`src/rtl/lfsr_pkg.sv`:
```
// ----------------------------------------------------------------------------
// lfsr_pkg
// Shared types, default tap masks and the LFSR step function used by the
// parametrised random source (lfsr_core + lfsr_random_gen_param).
// No ports: package only.
// ----------------------------------------------------------------------------
package lfsr_pkg;

    // Draw engine states
    typedef enum logic {
        ST_IDLE = 1'b0,
        ST_DRAW = 1'b1
    } draw_state_t;

    // Maximal-length tap masks for common widths
    localparam logic [3:0]  TAPS_W4  = 4'hC;
    localparam logic [5:0]  TAPS_W6  = 6'h30;
    localparam logic [7:0]  TAPS_W8  = 8'hB8;
    localparam logic [15:0] TAPS_W16 = 16'hB400;

    // One Fibonacci step: shift left, feedback = XOR of tapped bits into bit 0.
    // Works on a 32-bit container; bits at and above 'width' are cleared so the
    // caller can truncate freely.
    function automatic logic [31:0] step(
        input logic [31:0] state,
        input logic [31:0] taps,
        input int          width
    );
        logic [31:0] mask;
        mask = (32'h1 << width) - 32'h1;
        return ((state << 1) | {31'b0, ^(state & taps & mask)}) & mask;
    endfunction

endpackage

```
`src/rtl/lfsr_core.sv`:
```
// ----------------------------------------------------------------------------
// lfsr_core
// Holds the LFSR state. Handles runtime seed load (with zero substitution),
// the all-zero lockup guard, and advancing on either a draw-engine step or a
// free-run enable while the draw engine is idle.
//
// Ports:
//   i_clk          clock, rising edge
//   i_rst          synchronous active-low reset
//   i_en           free-run advance request (ignored while i_busy)
//   i_busy         draw engine is in DRAW
//   i_draw_step    draw engine consumes a step this edge
//   i_load         load i_load_val this edge (highest priority after reset)
//   i_load_val     runtime seed
//   o_state        raw LFSR state
//   o_cand         low OUT_WIDTH bits of the state that would follow o_state
//   o_zero         state is all-zero; this edge is the guard reload
//   o_seed_fixed   one-cycle pulse when SEED replaced a zero state/seed
// ----------------------------------------------------------------------------
module lfsr_core
    import lfsr_pkg::*;
#(
    parameter int               WIDTH     = 8,
    parameter logic [WIDTH-1:0] TAPS      = 8'hB8,
    parameter logic [WIDTH-1:0] SEED      = 8'h01,
    parameter int               OUT_WIDTH = 6
) (
    input  logic                 i_clk,
    input  logic                 i_rst,
    input  logic                 i_en,
    input  logic                 i_busy,
    input  logic                 i_draw_step,
    input  logic                 i_load,
    input  logic [WIDTH-1:0]     i_load_val,
    output logic [WIDTH-1:0]     o_state,
    output logic [OUT_WIDTH-1:0] o_cand,
    output logic                 o_zero,
    output logic                 o_seed_fixed
);

    logic [WIDTH-1:0] r_state;
    logic             r_seed_fixed;
    logic [WIDTH-1:0] w_next;
    logic             w_advance;
    logic             w_zero;

    assign w_next    = WIDTH'(step(32'(r_state), 32'(TAPS), WIDTH));
    assign w_zero    = (r_state == '0);
    assign w_advance = i_draw_step | (i_en & ~i_busy);

    always_ff @(posedge i_clk) begin
        if (!i_rst) begin
            r_state      <= SEED;
            r_seed_fixed <= 1'b0;
        end else if (i_load) begin
            if (i_load_val == '0) begin
                r_state      <= SEED;
                r_seed_fixed <= 1'b1;
            end else begin
                r_state      <= i_load_val;
                r_seed_fixed <= 1'b0;
            end
        end else if (w_zero) begin
            // A zero state would stick forever; recover to SEED.
            r_state      <= SEED;
            r_seed_fixed <= 1'b1;
        end else begin
            if (w_advance) begin
                r_state <= w_next;
            end
            r_seed_fixed <= 1'b0;
        end
    end

    assign o_state      = r_state;
    assign o_cand       = w_next[OUT_WIDTH-1:0];
    assign o_zero       = w_zero;
    assign o_seed_fixed = r_seed_fixed;

endmodule

```
`src/rtl/lfsr_random_gen_param.sv`:
```
// ----------------------------------------------------------------------------
// lfsr_random_gen_param
// Parametrised pseudo-random source. A req in IDLE draws a value bounded to
// [0, RANGE-1] by rejection sampling; after MAX_TRIES rejected candidates the
// last candidate is folded down by RANGE and accepted.
//
// Ports:
//   i_clk          clock, rising edge
//   i_rst          synchronous active-low reset
//   i_en           free-run LFSR advance while idle
//   i_seed_load    load i_seed_in this edge (aborts a draw)
//   i_seed_in      runtime seed
//   i_req          draw request, sampled only in IDLE
//   o_valid        one-cycle pulse: o_value holds a new draw
//   o_value        last accepted draw, held until next o_valid
//   o_busy         draw engine in DRAW
//   o_state_out    raw LFSR state
//   o_seed_fixed   one-cycle pulse: a zero seed/state was replaced by SEED
// ----------------------------------------------------------------------------
module lfsr_random_gen_param
    import lfsr_pkg::*;
#(
    parameter int               WIDTH     = 8,
    parameter logic [WIDTH-1:0] TAPS      = 8'hB8,
    parameter logic [WIDTH-1:0] SEED      = 8'h01,
    parameter int               OUT_WIDTH = 6,
    parameter int               RANGE     = 40,
    parameter int               MAX_TRIES = 8
) (
    input  logic                 i_clk,
    input  logic                 i_rst,
    input  logic                 i_en,
    input  logic                 i_seed_load,
    input  logic [WIDTH-1:0]     i_seed_in,
    input  logic                 i_req,
    output logic                 o_valid,
    output logic [OUT_WIDTH-1:0] o_value,
    output logic                 o_busy,
    output logic [WIDTH-1:0]     o_state_out,
    output logic                 o_seed_fixed
);

    localparam int TW = $clog2(MAX_TRIES + 1);
    localparam logic [OUT_WIDTH:0] RANGE_X  = (OUT_WIDTH + 1)'(RANGE);
    localparam logic [TW-1:0]      LAST_TRY = TW'(MAX_TRIES - 1);

    draw_state_t            r_state;
    draw_state_t            w_state_nxt;
    logic [TW-1:0]          r_tries;
    logic [TW-1:0]          w_tries_nxt;
    logic                   r_valid;
    logic                   w_valid_nxt;
    logic [OUT_WIDTH-1:0]   r_value;
    logic [OUT_WIDTH-1:0]   w_value_nxt;
    logic                   w_draw_step;
    logic                   w_busy;

    logic [OUT_WIDTH-1:0]   w_cand;
    logic                   w_zero;
    logic                   w_in_range;
    logic [OUT_WIDTH-1:0]   w_folded;

    lfsr_core #(
        .WIDTH     (WIDTH),
        .TAPS      (TAPS),
        .SEED      (SEED),
        .OUT_WIDTH (OUT_WIDTH)
    ) u_core (
        .i_clk        (i_clk),
        .i_rst        (i_rst),
        .i_en         (i_en),
        .i_busy       (w_busy),
        .i_draw_step  (w_draw_step),
        .i_load       (i_seed_load),
        .i_load_val   (i_seed_in),
        .o_state      (o_state_out),
        .o_cand       (w_cand),
        .o_zero       (w_zero),
        .o_seed_fixed (o_seed_fixed)
    );

    assign w_in_range = ({1'b0, w_cand} < RANGE_X);
    // Modulo 2^OUT_WIDTH this equals the wider subtraction truncated; since
    // RANGE > 2^(OUT_WIDTH-1) a rejected candidate minus RANGE is in range.
    assign w_folded   = w_cand - RANGE_X[OUT_WIDTH-1:0];

    // State register
    always_ff @(posedge i_clk) begin
        if (!i_rst) begin
            r_state <= ST_IDLE;
            r_tries <= '0;
            r_valid <= 1'b0;
            r_value <= '0;
        end else begin
            r_state <= w_state_nxt;
            r_tries <= w_tries_nxt;
            r_valid <= w_valid_nxt;
            r_value <= w_value_nxt;
        end
    end

    // Next-state logic
    always_comb begin
        w_state_nxt = r_state;
        w_tries_nxt = r_tries;
        w_valid_nxt = 1'b0;
        w_value_nxt = r_value;
        w_draw_step = 1'b0;
        if (i_seed_load) begin
            w_state_nxt = ST_IDLE;
            w_tries_nxt = '0;
        end else if (!w_zero) begin
            // While the core recovers from a zero state no step happens,
            // so the draw engine simply waits one edge.
            case (r_state)
                ST_IDLE: begin
                    if (i_req) begin
                        w_draw_step = 1'b1;
                        if (w_in_range) begin
                            w_value_nxt = w_cand;
                            w_valid_nxt = 1'b1;
                        end else if (MAX_TRIES == 1) begin
                            w_value_nxt = w_folded;
                            w_valid_nxt = 1'b1;
                        end else begin
                            w_tries_nxt = TW'(1);
                            w_state_nxt = ST_DRAW;
                        end
                    end
                end
                ST_DRAW: begin
                    w_draw_step = 1'b1;
                    if (w_in_range) begin
                        w_value_nxt = w_cand;
                        w_valid_nxt = 1'b1;
                        w_tries_nxt = '0;
                        w_state_nxt = ST_IDLE;
                    end else if (r_tries == LAST_TRY) begin
                        w_value_nxt = w_folded;
                        w_valid_nxt = 1'b1;
                        w_tries_nxt = '0;
                        w_state_nxt = ST_IDLE;
                    end else begin
                        w_tries_nxt = r_tries + TW'(1);
                    end
                end
                default: begin
                    w_state_nxt = ST_IDLE;
                    w_tries_nxt = '0;
                end
            endcase
        end
    end

    // Output logic
    always_comb begin
        w_busy  = (r_state == ST_DRAW);
        o_busy  = w_busy;
        o_valid = r_valid;
        o_value = r_value;
    end

endmodule

```
`config.mk`:
```
export PLATFORM = ihp-sg13g2
export DESIGN_NAME = lfsr_random_gen_param
export DESIGN_NICKNAME = d
export VERILOG_FILES = /design/src/rtl/lfsr_pkg.sv /design/src/rtl/lfsr_core.sv /design/src/rtl/lfsr_random_gen_param.sv
export SDC_FILE = /design/constraint.sdc
export NUM_CORES = 1
export LEC_CHECK = 0
export BUFFER_PORTS_ARGS = -buffer_cell sg13g2_buf_1
export CELL_PAD_IN_SITES_DETAIL_PLACEMENT = 2
export CELL_PAD_IN_SITES_GLOBAL_PLACEMENT = 2
export CORE_ASPECT_RATIO = 0.7
export CORE_UTILIZATION = 38
export CTS_CLUSTER_DIAMETER = 40
export CTS_CLUSTER_SIZE = 8
export DETAILED_ROUTE_END_ITERATION = 10
export GPL_TIMING_DRIVEN = 0
export PLACE_DENSITY = 0.82
export SYNTH_ARGS = -nofsm -noshare
export SYNTH_HDL_FRONTEND = slang
export SYNTH_SLANG_ARGS = --single-unit
```
`constraint.sdc`:
```
create_clock -name i_clk -period 2 [get_ports i_clk]
set_input_delay 0.4 -clock i_clk [delete_from_list [all_inputs] [get_ports i_clk]]
set_output_delay 0.4 -clock i_clk [all_outputs]
set_load 0.01 [all_outputs]
```
==> results.ini, run 1 <==
[placed_design]
globalplace.congestion=0.4938
dp_hpwl_um=4179
io_buffers=28
dp_cells=193

[drt]
viasPerCell=5.642
wl_metal2_um=2807
antenna_left=0
wire_per_inst_um=26.02
wl_metal4_um=55
drtIter0Drc=54
drt-total-wl_um=5231
route.metal3.wl_um=2342
drc=0
vias=1134
drtPass1Iterations=4

[floorplanning]
start_util_pct=40.46
core_area_um2=5516
die_h_um=99.12
die_width_um=126.6
dieArea_um2=12550
row_count=16
ios=30
n_tap_cell=0

[finish]
fill_cells=377
final_common_cell=buf_1
final_util_pct=49.31
antennaDiodeCount=0
drive_above_1_share_pct=7.960
final_nets=213
final_cell_mix=buf_1 (42), dfrbpq_1 (21), tiehi (21)
area_growth_syn_to_layout_pct=21.87
fin_cells=201

[logic_synthesis]
syn_avg_cell_area_um2=16.17
yosysWarnings=1
ys_seq_elements=21
synthCells=138
synth-seq-area-share_pct=46.10
syn_area_um2=2232
synth.distinct_cells=29

[global_route]
grt_pass1_vias=1321
gr-total-overflow=0
track_usage_pct=6.424
grt_max_degree=9
antenna_found_initial=0
grt_pass1_wl_um=8690

[critical_path]
start_kind=register
r2r_slack_ns=0.53
r2r_start=u_core.o_state[2]
worstSetupPathType=register to register
cp_max_fo=8
crit_path_end_kind=register
critPathSlowestCell=nor4_2
worst_path_largest_cell_delay_ns=0.30
cpLargestDelayFamily=buffers and inverters
path_buf_inv=3
crit_path_frequent_cell=buf_1
timing.rr.end=u_core.o_state[0]
worstPathArrival_ns=1.55
reg2reg_depth=7
cp.required_ns=2.08
crit_chain=buf_1 > nor4_2 > a21oi_2 > buf_4 > buf_1 > a221oi_1 > nand2b_1

[sta]
slew_headroom_pct=88.67
fin_crit_sh_pct=73.52
drv_fanout=0
fin_worst_skew_ns=0.003923
tightest_slew_ns=0.2842
slew_violations=0
grt_setup_unrepaired=false
setup-tns-final_ns=0
hold_viol=0
report.final.setup_viol=0
fin_hold_ws_ns=0.2941
period_minus_slack_ns=1.471
fmax_mhz=680.0

[clocking]
clk_latency_ns=0.19
cts_setup_buffers=0
ctsHoldBuffers=0
cts_root_buf=buf_4
clkTransAtPathRegs_ns=0.04
htreeDepth=2
cts_tree=done
clock_path_buffers=2
cts.repair.resized=0
clock-sinks=21
cts_made_buffers=5

[hold_path]
hold_start=r_tries[3]
min_path_cells=2
hp-class=register to register
worstHoldEndpoint=r_tries[3]

[power]
power.share.clock_pct=21.2
combPwrFrac_pct=13.1
power_leakage_nw=179.4
p_per_area_nw_per_um2=338.2
switching_share_pct=19.36
switching_power_w=0.0001781
p_total_w=0.0009198
ir_worst_vdd_v=0.001980
p_int_w=0.0007415
p_seq_share_pct=65.8

[job]
maxCapViolations=0

[run_status]
status=finished, final reports clean

==> how the worst max path moves through the flow <==
| stage | startpoint | to | slack (ns) | cells past startpoint |
|---|---|---|---|---|
| 3_3_place_gp | i_seed_load | u_core.o_state[5] | 0.68 | 6 |
| 4_1_cts | u_core.o_state[2] | u_core.o_state[0] | 0.52 | 7 |
| 6_report | u_core.o_state[2] | u_core.o_state[0] | 0.53 | 7 |
| 2_1_floorplan | i_seed_load | u_core.o_state[5] | 0.81 | 6 |
| 5_1_grt | u_core.o_state[2] | u_core.o_state[0] | 0.35 | 7 |
| 3_5_place_dp | i_seed_load | u_core.o_state[5] | 0.49 | 7 |
==> Yosys cell counts (all sizes together) <==
library cell   n  area (um^2)
nand4          6        65.32
nand2         11        79.83
or4            1        14.52
and2           4        36.29
mux2           7        130.6
a21oi          8        78.02
dfrbpq        21         1029
nand3b         3        38.10
a221oi         6        87.09
nor4           3        54.43
inv            6        32.66
nand2b         4        36.29
xor2           1        14.52
nor2          10        72.58
buf           12        117.9
nor3           8        72.58
nand3          1        9.072
or2            1        10.89
tiehi          1        7.258
xnor2          3        43.55
o21ai          8        72.58
and3           2        25.40
nor2b         10        90.72
a21o           1        12.70
==> power by group through the flow <==
stage | clock network (W) | logic (W) | registers (W)
after CTS | 0.000201 | 0.000121 | 0.000606
after global routing | 0.000218 | 0.000135 | 0.000608
after detailed placement | 0 | 0.000120 | 0.000613
after floorplan | 0 | 0.0000745 | 0.000613
final | 0.000195 | 0.000120 | 0.000605
after global placement | 0 | 0.000109 | 0.000616
==> per-layer routing <==
layer	GRT usage (%)	share of wire [%]	vias up
Metal1	-	-	601
Metal2	15.95	54	516
Metal3	10.48	45	15
Metal4	0	1.1	2
Metal5	0	0.48	-
==> state kept, by name (all words and copies together), names as in the netlist <==
name / count
u_core.o_state: 8
o_valid: 1
o_busy: 1
u_core.o_seed_fixed: 1
o_value: 6
r_tries: 4
==> worst min-delay path, cell delays in order (launching register included) <==
cell and delay (ns):
dfrbpq_1 0.19, nand3b_1 0.05, a21oi_1 0.03
==> logic make-up (layout without fill, tap and decap cells) <==
logic type | Yosys count | after routing | share of synthesized area (%)
buffers and inverters | 18 | 61 | 6.748
xor gates and xnor gates | 4 | 4 | 2.602
muxes | 7 | 7 | 5.854
other | 1 | 21 | 0.3252
AOI/OAI and AO/OA | 23 | 23 | 11.22
DFF | 21 | 21 | 46.10
and+or+nand+nor | 64 | 64 | 27.15
==> cell type report <==
cell class | count | area, um^2 | area share (%)
Buffer | 12 | 117.9 | 4.336
Clock buffer | 5 | 72.58 | 2.668
Clock inverter | 3 | 16.33 | 0.6004
Inverter | 6 | 32.66 | 1.201
Multi-Input combinational cell | 98 | 1045 | 38.43
Sequential cell | 21 | 1029 | 37.82
Tie cell | 21 | 152.4 | 5.604
Timing Repair Buffer | 35 | 254.0 | 9.340
==> through the flow <==
step	setup slack, ns	cell area (um^2)
after floorplan	0.8054	2377
after global placement	0.6750	2580
after detailed placement	0.4905	2631
after CTS	0.5162	2720
after global routing	0.3536	2720
final	0.5295	2720
Power figures use the tool's default switching activity.
==> inputs of run 2 (changes only) <==
Settings changed: ABC_AREA from default to 1, CORE_UTILIZATION 38 to 30, PLACE_DENSITY 0.82 to 0.72.
Clock period 2 ns to 1.2 ns, I/O delays scaled along.
==> results.ini, run 2 <==
[critical_path]
cp.required_ns=1.28  ; was 2.08 ns
start_kind=register  ; unchanged
timing.rr.end=u_core.o_state[6]  ; was u_core.o_state[0]
r2r_slack_ns=0.09  ; was 0.53 ns
r2r_start=u_core.o_state[4]  ; was u_core.o_state[2]
reg2reg_depth=8  ; was 7
worstPathArrival_ns=1.19  ; was 1.55 ns
cp_max_fo=8  ; unchanged
worstSetupPathType=register to register  ; unchanged
crit_path_end_kind=register  ; unchanged

[sta]
drv_fanout=0  ; unchanged
period_minus_slack_ns=1.106  ; was 1.471 ns
fin_crit_sh_pct=92.14  ; was 73.52%
grt_setup_unrepaired=false  ; unchanged
hold_viol=0  ; unchanged
fmax_mhz=904.4  ; was 680.0 MHz
report.final.setup_viol=0  ; unchanged
setup-tns-final_ns=0  ; unchanged
slew_headroom_pct=91.48  ; was 88.67%
tightest_slew_ns=0.2135  ; was 0.2842 ns
fin_worst_skew_ns=0.008396  ; was 0.003923 ns
slew_violations=0  ; unchanged

[finish]
drive_above_1_share_pct=10.82  ; was 7.960%
largest_register_ffs=8  ; unchanged
final_nets=243  ; was 213
final_common_cell=buf_1  ; unchanged
final_cell_mix=buf_1 (38), nand2_1 (35), nor2_1 (28)  ; was buf_1 (42), dfrbpq_1 (21), tiehi (21)
fill_cells=521  ; was 377
fin_area_um2=2800  ; was 2720 um^2
antennaDiodeCount=0  ; unchanged
area_growth_syn_to_layout_pct=22.36  ; was 21.87%
fin_cells=231  ; was 201
final_util_pct=39.69  ; was 49.31%

[floorplanning]
die_h_um=108.1  ; was 99.12 um
core_area_um2=7054  ; was 5516 um^2
row_count=18  ; was 16
die_width_um=139.4  ; was 126.6 um
dieArea_um2=15060  ; was 12550 um^2
start_util_pct=32.43  ; was 40.46%
n_tap_cell=0  ; unchanged
ios=30  ; unchanged

[drt]
drt-total-wl_um=5269  ; was 5231 um
vias=1184  ; was 1134
antenna_left=0  ; unchanged
drtIter0Drc=49  ; was 54
drtPass1Iterations=4  ; unchanged
drc=0  ; unchanged
wire_per_inst_um=22.81  ; was 26.02 um
viasPerCell=5.126  ; was 5.642

[logic_synthesis]
ys_seq_elements=21  ; unchanged
synth.distinct_cells=23  ; was 29
synth_top_area_cell=dfrbpq_1  ; unchanged
syn_area_um2=2288  ; was 2232 um^2
synthTopCellsByArea=dfrbpq_1 (45%), nand2_1 (11%), nor2_1 (8.9%)  ; was dfrbpq_1 (46%), mux2_1 (4.1%), nor2b_1 (4.1%)
syn_avg_cell_area_um2=13.62  ; was 16.17 um^2
synthCells=168  ; was 138
synth_top_area_share_pct=44.96  ; was 46.10%
synth_ff_type=dfrbpq_1  ; unchanged
synthTopCellsByCount=nand2_1 (35), nor2_1 (28), dfrbpq_1 (21), o21ai_1 (17)  ; was dfrbpq_1 (21), nand2_1 (11), nor2_1 (10), nor2b_1 (10)
yosysWarnings=1  ; unchanged
synth.most_common_cell=nand2_1  ; was dfrbpq_1
synth-seq-area-share_pct=44.96  ; was 46.10%

[clocking]
clk_latency_ns=0.20  ; was 0.19 ns
clock-sinks=21  ; unchanged
clkTransAtPathRegs_ns=0.05  ; was 0.04 ns
cts_made_buffers=5  ; unchanged
cts_tree=done  ; unchanged
cts_root_buf=buf_4  ; unchanged
ctsHoldBuffers=0  ; unchanged
clock_path_buffers=2  ; unchanged
htreeDepth=2  ; unchanged

[power]
ir_worst_vdd_v=0.006262  ; was 0.001980 V
p_per_area_nw_per_um2=557.9  ; was 338.2 nW/um^2
p_total_w=0.001562  ; was 0.0009198 W
power_leakage_nw=267.0  ; was 179.4 nW

[hold_path]
min_path_cells=3  ; was 2
worstHoldEndpoint=u_core.o_state[2]  ; was r_tries[3]
hold_start=i_rst  ; was r_tries[3]
hp-class=input port to register  ; was register to register

[global_route]
grt_pass1_wl_um=8467  ; was 8690 um
antenna_found_initial=0  ; unchanged
grt_pass1_vias=1339  ; was 1321
grt_max_degree=9  ; unchanged
gr-total-overflow=0  ; unchanged
track_usage_pct=5.059  ; was 6.424%

[placed_design]
place_area_um2=2665  ; was 2631 um^2
dp_hpwl_um=4351  ; was 4179 um
io_buffers=28  ; unchanged
dp_cells=220  ; was 193
globalplace.congestion=0.4713  ; was 0.4938

[job]
maxCapViolations=0  ; unchanged

[run_status]
status=finished, final reports clean  ; unchanged

==> run 2: cell count changes in the layout (fill, tap and decap cells not counted), moves of 5 or more <==
cell / previous run / this run
a221oi_1: 6 / 0
inv_1: 9 / 18
nand4_1: 6 / 0
nor3_1: 8 / 1
a21oi_1: 7 / 15
nand2_1: 11 / 35
mux2_1: 5 / 0
nor2_1: 10 / 28
nor2b_1: 10 / 2
o21ai_1: 8 / 17
==> run 2: how the worst max path moves through the flow <==
stage	start	to	slack (ns)	cells past startpoint
6_report	u_core.o_state[4]	u_core.o_state[6]	0.09	8
5_1_grt	u_core.o_state[6]	u_core.o_state[6]	0.006	8
4_1_cts	o_busy	u_core.o_state[6]	0.02	7
3_5_place_dp	i_seed_load	u_core.o_state[6]	-0.20	9
3_3_place_gp	i_req	u_core.o_state[6]	0.12	7
2_1_floorplan	o_busy	u_core.o_state[6]	0.28	6
==> run 2: routing by layer <==
layer   wire, um  track usage, %
Metal5         0               0
Metal4        24               0
Metal2      2863           12.20
Metal3      2381           8.446
==> run 2: stage by stage <==
stage	hold WS, ns	worst slack [ns]
floorplan	0.2875	0.2751
finish	0.3055	0.09433
global route	0.3287	0.006263
detailed placement	0.3050	-0.1993
global placement	0.2984	0.1206
CTS	0.2922	0.01956
==> run 2: layout make-up <==
class	count	area (um^2)	area share, %
Buffer	9	121.6	4.342
Clock buffer	5	72.58	2.592
Clock inverter	3	16.33	0.5833
Inverter	19	114.3	4.083
Multi-Input combinational cell	118	1016	36.29
Sequential cell	21	1034	36.94
Tie cell	21	152.4	5.444
Timing Repair Buffer	35	272.2	9.721
==> run 2: worst max-delay path: stages, from the launching register on <==
cell and delay [ns]:
dfrbpq_2 0.24, nor2_1 0.08, nand2_1 0.09, nor2_2 0.13
nor2_2 0.09, buf_8 0.09, buf_2 0.11, o21ai_1 0.11
a21oi_1 0.05
==> run 2: where the power goes <==
group          switching (W)  internal (W)
registers          0.0000227      0.000994
clock network       0.000173      0.000161
logic               0.000128     0.0000827
total               0.000324       0.00124
==> run 2: kinds of logic (layout without fill, tap and decap cells) <==
kind of cell / after synthesis / in the layout / synth area share [%]
compound gates: 33 / 33 / 13.32
simple gates: 80 / 80 / 27.91
buf+inv: 28 / 71 / 10.31
flops: 21 / 21 / 44.96
xor+xnor: 5 / 5 / 3.172
other cells: 1 / 21 / 0.3172
==> run 2: repair_timing <==
action,4_1_cts,5_1_grt
pin swaps,1,2
endpoints found under the setup margin,6,8
setup buffers,1,2
gates resized for setup,2,2
